--- src/rtl/mem_stage.sv ---
// MEM pipeline stage: drives a request/ack data-memory port, stalls upstream while a
// transfer is pending, and feeds the MEM/WB latch plus the forwarding value.
module mem_stage #(
  parameter int unsigned TIMEOUT = 16
) (
  input  logic        clk,
  input  logic        reset,
  input  logic        valid_EXMEM,
  input  logic        memRead_EXMEM,
  input  logic        memWrite_EXMEM,
  input  logic        regWrite_EXMEM,
  input  logic        memToReg_EXMEM,
  input  logic [31:0] result_EXMEM,
  input  logic [31:0] writeData_EXMEM,
  input  logic [4:0]  rd_EXMEM,
  output logic        memReq,
  output logic        memWe,
  output logic [31:0] memAddr,
  output logic [31:0] memWdata,
  input  logic        memAck,
  input  logic [31:0] memRdata,
  output logic        stallPipeline,
  output logic        regWrite_MEMWB,
  output logic [4:0]  rd_MEMWB,
  output logic [31:0] valueToWB,
  output logic        memFault
);

  localparam int unsigned CntW = (TIMEOUT > 1) ? $clog2(TIMEOUT) : 1;

  typedef enum logic [0:0] {StIdle, StBusy} state_e;

  state_e          state_q;
  logic [CntW-1:0] cnt_q;
  logic [31:0]     addr_q;
  logic [31:0]     wdata_q;
  logic [4:0]      rd_q;
  logic            we_q;
  logic            reg_write_q;
  logic            mem_to_reg_q;

  logic mem_op;
  logic aligned;
  logic busy;
  logic timeout_hit;

  assign mem_op      = valid_EXMEM && (memRead_EXMEM || memWrite_EXMEM);
  assign aligned     = (result_EXMEM[1:0] == 2'b00);
  assign busy        = (state_q == StBusy);
  assign timeout_hit = busy && (cnt_q == CntW'(TIMEOUT - 1));

  // Request side comes straight from state and the latched transaction, so it stays
  // stable for the whole BUSY period regardless of what EX/MEM presents.
  assign memReq   = busy;
  assign memWe    = busy && we_q;
  assign memAddr  = addr_q;
  assign memWdata = wdata_q;

  assign stallPipeline = !reset &&
                         ((!busy && mem_op && aligned) || (busy && !memAck && !timeout_hit));

  always_ff @(posedge clk) begin
    if (reset) begin
      state_q        <= StIdle;
      cnt_q          <= '0;
      addr_q         <= '0;
      wdata_q        <= '0;
      rd_q           <= '0;
      we_q           <= 1'b0;
      reg_write_q    <= 1'b0;
      mem_to_reg_q   <= 1'b0;
      regWrite_MEMWB <= 1'b0;
      rd_MEMWB       <= '0;
      valueToWB      <= '0;
      memFault       <= 1'b0;
    end else begin
      // Every path loads a bubble unless it overrides below.
      memFault       <= 1'b0;
      regWrite_MEMWB <= 1'b0;
      rd_MEMWB       <= '0;
      valueToWB      <= '0;
      unique case (state_q)
        StIdle: begin
          if (mem_op && aligned) begin
            addr_q       <= result_EXMEM;
            wdata_q      <= writeData_EXMEM;
            rd_q         <= rd_EXMEM;
            we_q         <= memWrite_EXMEM;
            reg_write_q  <= regWrite_EXMEM;
            mem_to_reg_q <= memToReg_EXMEM;
            cnt_q        <= '0;
            state_q      <= StBusy;
          end else if (mem_op) begin
            memFault <= 1'b1;
          end else if (valid_EXMEM) begin
            regWrite_MEMWB <= regWrite_EXMEM && (rd_EXMEM != 5'd0);
            rd_MEMWB       <= rd_EXMEM;
            valueToWB      <= result_EXMEM;
          end
        end
        StBusy: begin
          // Ack is checked first so it wins over a simultaneous timeout.
          if (memAck) begin
            regWrite_MEMWB <= reg_write_q && (rd_q != 5'd0);
            rd_MEMWB       <= rd_q;
            valueToWB      <= mem_to_reg_q ? memRdata : addr_q;
            state_q        <= StIdle;
          end else if (timeout_hit) begin
            memFault <= 1'b1;
            state_q  <= StIdle;
          end else begin
            cnt_q <= cnt_q + 1'b1;
          end
        end
        default: state_q <= StIdle;
      endcase
    end
  end

endmodule

--- config.mk ---
export PLATFORM = ihp-sg13g2
export DESIGN_NAME = mem_stage
export DESIGN_NICKNAME = d
export VERILOG_FILES = /design/src/rtl/mem_stage.sv
export SDC_FILE = /design/constraint.sdc
export NUM_CORES = 1
export LEC_CHECK = 0
export ABC_AREA = 0
export BUFFER_PORTS_ARGS = -buffer_cell sg13g2_buf_2
export CORE_MARGIN = 35
export CORE_UTILIZATION = 46
export DETAILED_ROUTE_END_ITERATION = 7
export PLACE_DENSITY = 0.8
export SLEW_MARGIN = 40
export SYNTH_ARGS = -nofsm -noshare
export SYNTH_HDL_FRONTEND = slang
export SYNTH_SLANG_ARGS = --single-unit
--- constraint.sdc ---
create_clock -name clk -period 0.9 [get_ports clk]
set_input_delay 0.18 -clock clk [delete_from_list [all_inputs] [get_ports clk]]
set_output_delay 0.18 -clock clk [all_outputs]
set_load 0.05 [all_outputs]
==> results of run 1 <==
[placed cells by master (no fill, tap or decap), types with 37 or more instances in the layout]
master / instances
sg13g2_nand2_1: 72
sg13g2_dfrbpq_1: 87
sg13g2_nand2_2: 70
sg13g2_tiehi: 116
sg13g2_buf_8: 113
sg13g2_buf_1: 37
sg13g2_a22oi_1: 38
sg13g2_buf_2: 158
sg13g2_a21oi_2: 51
sg13g2_dlygate4sd3_1: 57
[metal layers]
metal	vias up	global-route usage [%]	part of all wire (%)
Metal4	4	0.0380	6.1
Metal3	315	13.7	40
Metal2	2901	24.0	54
Metal1	2735	-	-
Metal5	-	0	0.074
[flip-flops by register name, summed over array words and instances, names as in the netlist, 4 cells and up]
| name | flops |
|---|---|
| valueToWB | 32 |
| rd_q | 5 |
| memWdata | 32 |
| cnt_q | 4 |
| memAddr | 32 |
| rd_MEMWB | 5 |
[worst max-delay path, stage by stage (launching register included)]
cell             delay [ps]
sg13g2_dfrbpq_2         180
sg13g2_nand2b_2         110
sg13g2_or4_1            170
sg13g2_buf_2             90
sg13g2_a21oi_2           80
sg13g2_buf_8            110
[where the power goes]
part | switching (W) | total [W] | internal, W
combinational | 0.000724 | 0.00144 | 0.000712
sequential | 0.0000631 | 0.00722 | 0.00715
clock | 0.00224 | 0.00753 | 0.00530
total | 0.00302 | 0.0162 | 0.0132
[metrics by stage]
| stage | utilization, % | setup slack (ps) |
|---|---|---|
| global route | 87.2 | -434 |
| floorplan | - | -207 |
| global placement | 63.6 | -258 |
| finish | 87.2 | -374 |
| CTS | 83.3 | -433 |
| detailed placement | 63.6 | -286 |
[kinds of logic after synthesis]
family | count (synthesis) | share of synthesized area [%]
AND/OR/NAND/NOR | 204 | 16.2
AO/OA/AOI/OAI | 119 | 11.9
flip-flops | 116 | 59.0
buffers and inverters | 44 | 6.77
multiplexers | 32 | 6.03
other | 1 | 0.0754
[final cells by class]
type | count | share of cell area, %
tie | 116 | 4.78
timing repair buffer | 376 | 31.9
inverter | 2 | 0.0617
sequential | 116 | 32.5
clock inverter | 12 | 0.370
clock buffer | 49 | 8.53
multi-input combinational | 355 | 21.8
[Yosys cell counts]
cell	instances	area (µm²)
sg13g2_mux2_1	32	581
sg13g2_and2_1	5	45.4
sg13g2_inv_1	2	10.9
sg13g2_and3_1	1	12.7
sg13g2_nand2b_2	1	14.5
sg13g2_nand2_1	142	1030
sg13g2_buf_4	3	43.5
sg13g2_buf_8	16	377
sg13g2_o21ai_1	3	27.2
sg13g2_nor2b_1	3	27.2
sg13g2_nor4_2	1	21.8
sg13g2_nand2b_1	3	27.2
sg13g2_nand3_1	3	27.2
sg13g2_or4_1	1	14.5
sg13g2_nor2_1	40	290
sg13g2_buf_2	8	72.6
sg13g2_nor3_1	1	9.07
sg13g2_nor3_2	1	16.3
sg13g2_a22oi_1	38	412
sg13g2_a21oi_1	78	708
sg13g2_dfrbpq_1	116	5680
sg13g2_buf_16	1	45.4
sg13g2_tiehi	1	7.26
sg13g2_nor4_1	2	21.8
sg13g2_buf_1	14	102
[repair_timing]
| item | CTS | global route |
|---|---|---|
| endpoints found under the setup margin | 162 | 192 |
| endpoints found under the hold margin | 56 | 1 |
| setup buffers | 16 | 8 |
| pin swaps | 111 | 13 |
| gates resized for setup | 212 | 121 |
| hold buffers | 56 | 1 |
[path summary, 6_finish.rpt]
kind,start,end,slack (ps),cells after the start
max,memReq,stallPipeline,-370,5
min,result_EXMEM[23],memAddr[23],20,3
max reg2reg,memReq,valueToWB[18],-350,10
min reg2reg,memWdata[31],memWdata[31],300,2
==> flow_summary.toml, run 1 <==
[drt]
remaining_drc_errors = 0
wl_metal3_um = 14900
wl_um = 37700
ant_nets = 0
route.metal4.wl_um = 2300
route.detailed.vias_per_inst = 5.80
route.vias.total = 5955
drtPass1Iterations = 5
drt_iter0_markers = 503
wl_per_cell_um = 36.7
metal2Wirelength_um = 20400

[clocking]
cts_num_sinks = 116
cts_max_path_buffers = 3
clock_tree_from_tritoncts = "built"
clk_latency_ps = 360
cts_root_buf = "sg13g2_buf_8"
cts_htree_levels = 5
cts.reportedPaths.clkPinSlew_ps = 30
cts_buffers = 49

[sta]
report.final.hold_viol_count = 0
setup_total_negative_slack_ps = -24770
timing.final.setup_violations = 120
slack_of_the_critical_path_ps = -374
timing_worst_slew_pin_value_ps = 251
final_slew_violations = 0
maximum_clock_frequency_mhz = 785
final.setup_skew_ps = 5.99
fin_crit_ps = 1270
worst_slew_margin_rel_pct = 90.0
hold-worst-slack_ps = 18.5
drv_fanout = 1
fin_crit_sh_pct = 142
rsz0062_at_grt = "yes"

[worst_setup_path]
nature_of_the_critical_path_startpoint = "register"
timing_worst_setup_path_type = "register to output port"
critical_path_peak_fanout = 2
crit_path_capture_type = "output port"
worst_ep_required_time_ps = 720
critPathArrivalTime_ps = 1090

[floorplan]
floorplan.die.width_um = 215
floorplan.rows = 37
design.portCount = 215
tapcell.inserted = 0
starting_density_of_the_core_pct = 47.7
die-height_um = 215
die_area_mm2 = 0.0461
core-area_mm2 = 0.0202

[power]
power_density_mw_per_mm2 = 918
vdd.ir_drop.worst_uv = 15800
total_leakage_power_nw = 408
power.total_w = 0.0162

[yosys]
ys_warn_count = 1
synthDistinctLibCells = 25
synth_cells = 516
syn_area_mm2 = 0.00963
synth.avg_cell_area_um2 = 18.7
ys_ff_latch = 116
synth_sequential_area_ratio_pct = 59.0

[global_route]
antenna_found_initial = 0
grt_pass1_vias = 5688
grt_first_pass_wirelength_um = 46300
globalRouteTotalUtil_pct = 9.17
grt_remaining_overflow = 0
pin_count_of_the_biggest_net_entering_global_routing = 17

[outcome]
violations = "fanout limit, setup timing"
run_status = "complete, but fails checks"

[finish]
drive_above_1_share_pct = 48.1
layout.cells.non_filler = 1026
num-nets-final = 1125
antenna_cells_inserted = 0
filler_cell_count = 516
register_area_mm2 = 0.00574
final_cell_area_mm2 = 0.0176
multi_input_gate_area_mm2 = 0.00385
area_growth_pct = 83.1

[placed_design]
finalWeightedCongestion = 0.606
placed_cell_area_mm2 = 0.0129
port_buf_inserts = 214
dpl.hpwl_um = 22000
placed_cells_incl_taps = 888

[run]
max_cap_viol_count = 0

[worst_hold_path]
type_of_the_worst_min_delay_path = "primary input to register"
Power figures use the tool's default switching activity.
==> inputs of run 2 (changes only) <==
--- a/config.mk
+++ b/config.mk
@@ -8,9 +8,10 @@
 export ABC_AREA = 0
 export BUFFER_PORTS_ARGS = -buffer_cell sg13g2_buf_2
 export CORE_MARGIN = 35
-export CORE_UTILIZATION = 46
+export CORE_UTILIZATION = 35
 export DETAILED_ROUTE_END_ITERATION = 7
-export PLACE_DENSITY = 0.8
+export PLACE_DENSITY = 0.63
+export REMOVE_ABC_BUFFERS = 1
 export SLEW_MARGIN = 40
 export SYNTH_ARGS = -nofsm -noshare
 export SYNTH_HDL_FRONTEND = slang
==> flow_summary.toml, run 2 (synthesis results as in run 1) <==
[drt]
route.vias.total = 5307
route.detailed.vias_per_inst = 5.11
drt_iter0_markers = 246
remaining_drc_errors = 0
ant_nets = 0
wl_per_cell_um = 30.2
drtPass1Iterations = 4
wl_um = 31400

[clocking]
cts_htree_levels = 5
clk_latency_ps = 370
cts.reportedPaths.clkPinSlew_ps = 30
cts_max_path_buffers = 3
cts_num_sinks = 116
cts_root_buf = "sg13g2_buf_8"
clock_tree_from_tritoncts = "built"
cts_buffers = 49

[finish]
drive_above_1_share_pct = 42.3
final_util_pct = 65.7
mostFrequentLayoutCell = "sg13g2_buf_2"
antenna_cells_inserted = 0
layout.cells.most_common_list = "sg13g2_buf_2, sg13g2_buf_8, sg13g2_tiehi"
area_growth_pct = 83.6
num-nets-final = 1138

[sta]
report.final.hold_viol_count = 0
maximum_clock_frequency_mhz = 796
final.setup_skew_ps = 6.83
setup_total_negative_slack_ps = -28690
worst_slew_margin_rel_pct = 90.9
slack_of_the_critical_path_ps = -356
hold-worst-slack_ps = 31.4
timing_worst_slew_pin_value_ps = 229
rsz0062_at_grt = "yes"
drv_fanout = 1
timing.final.setup_violations = 119
fin_crit_ps = 1260
fin_crit_sh_pct = 140
final_slew_violations = 0

[power]
power_density_mw_per_mm2 = 905
total_leakage_power_nw = 790
intPower_w = 0.0132
combPwrFrac_pct = 8.5
sw_frac_of_total_pct = 17.5
power.total_w = 0.0160
net_switching_component_of_the_power_w = 0.00280
share_seq_of_total_power_pct = 45.2
vdd.ir_drop.worst_uv = 14200
p_clk_share_pct = 46.3

[floorplan]
die-height_um = 236
starting_density_of_the_core_pct = 35.8
tapcell.inserted = 0
floorplan.die.width_um = 236
core-area_mm2 = 0.0269
die_area_mm2 = 0.0556
design.portCount = 215
floorplan.rows = 43

[global_route]
grt_first_pass_wirelength_um = 43000
grt_remaining_overflow = 0
globalRouteTotalUtil_pct = 7.09
pin_count_of_the_biggest_net_entering_global_routing = 17
grt_pass1_vias = 5552
antenna_found_initial = 0

[worst_hold_path]
type_of_the_worst_min_delay_path = "primary input to register"
min-delay-start = "rd_EXMEM[1]"
holdPathStages = 3
hold-path-endpoint = "rd_q[1]"

[worst_setup_path]
reg_to_reg_slack_setup_ps = -310
nature_of_the_critical_path_startpoint = "register"
timing_worst_setup_path_type = "register to output port"
critical_path_peak_fanout = 2
worst_ep_required_time_ps = 720
critPathArrivalTime_ps = 1080
reg2reg_depth = 9
worstReg2RegStart = "memReq"
crit_path_capture_type = "output port"
r2r_endpoint = "memAddr[6]"

[run]
max_cap_viol_count = 0

[outcome]
run_status = "complete, but fails checks"
violations = "fanout limit, setup timing"

[placed_design]
finalWeightedCongestion = 0.599
port_buf_inserts = 214
dpl.hpwl_um = 22600
-- run 2: cell types whose count changed in the layout (fill, tap and decap cells not counted), sizes merged --
cell / change
dlygate4sd3: +11
buf: +2
-- run 2: final cells by class --
cell class | instances | area [µm²]
Sequential cell | 116 | 5770
Tie cell | 116 | 842
Multi-Input combinational cell | 355 | 3580
Timing Repair Buffer | 389 | 5910
Inverter | 2 | 10.9
Fill cell | 1216 | 9240
Clock inverter | 12 | 65.3
Clock buffer | 49 | 1500
-- run 2: worst max path at each step --
stage,start,endpoint,slack [ps],cells after the start
finish,memReq,stallPipeline,-360,4
CTS,memReq,stallPipeline,-440,5
global route,memReq,stallPipeline,-430,4
global placement,memWrite_EXMEM,memAddr[31],-140,8
floorplan,memReq,memAddr[0],-1450,4
detailed placement,memWrite_EXMEM,memWdata[1],-170,8
-- run 2: critical path, cell delays in order, from the launching register on --
cell             delay (ps)
sg13g2_dfrbpq_1         180
sg13g2_nand2b_2         110
sg13g2_or4_1            200
sg13g2_a21oi_2          100
sg13g2_buf_8            100
-- run 2: power groups by stage --
stage          registers [W]  clock network [W]  logic [W]
5_1_grt              0.00723            0.00778    0.00145
4_1_cts              0.00720            0.00748    0.00122
6_report             0.00722            0.00740    0.00137
2_1_floorplan        0.00741                  0   0.000232
3_5_place_dp         0.00724                  0   0.000948
3_3_place_gp         0.00723                  0   0.000944
-- run 2: layer usage --
| layer | vias to the layer above | GRT usage [%] | part of all wire, % | wire, µm |
|---|---|---|---|---|
| Metal1 | 2765 | - | - | - |
| Metal2 | 2456 | 18.0 | 56 | 17700 |
| Metal5 | - | 0 | 0.061 | 19 |
| Metal3 | 80 | 11.1 | 42 | 13200 |
| Metal4 | 6 | 0.0625 | 1.4 | 428 |
-- run 2: repair_timing --
action                                 CTS  global route
endpoints found under the hold margin   70             3
gates resized for setup                128           185
pin swaps                               31             8
hold buffers                            65             3
setup buffers                            6            10
setup endpoints to repair              172           207
-- run 2: through the flow --
| step | cell area [µm²] | cells | setup WS [ps] |
|---|---|---|---|
| after floorplan | 9820 | 589 | -1450 |
| after global placement | 13100 | 898 | -139 |
| after detailed placement | 13100 | 898 | -170 |
| after CTS | 16600 | 1029 | -439 |
| after global routing | 17700 | 1039 | -426 |
| final | 17700 | 1039 | -356 |
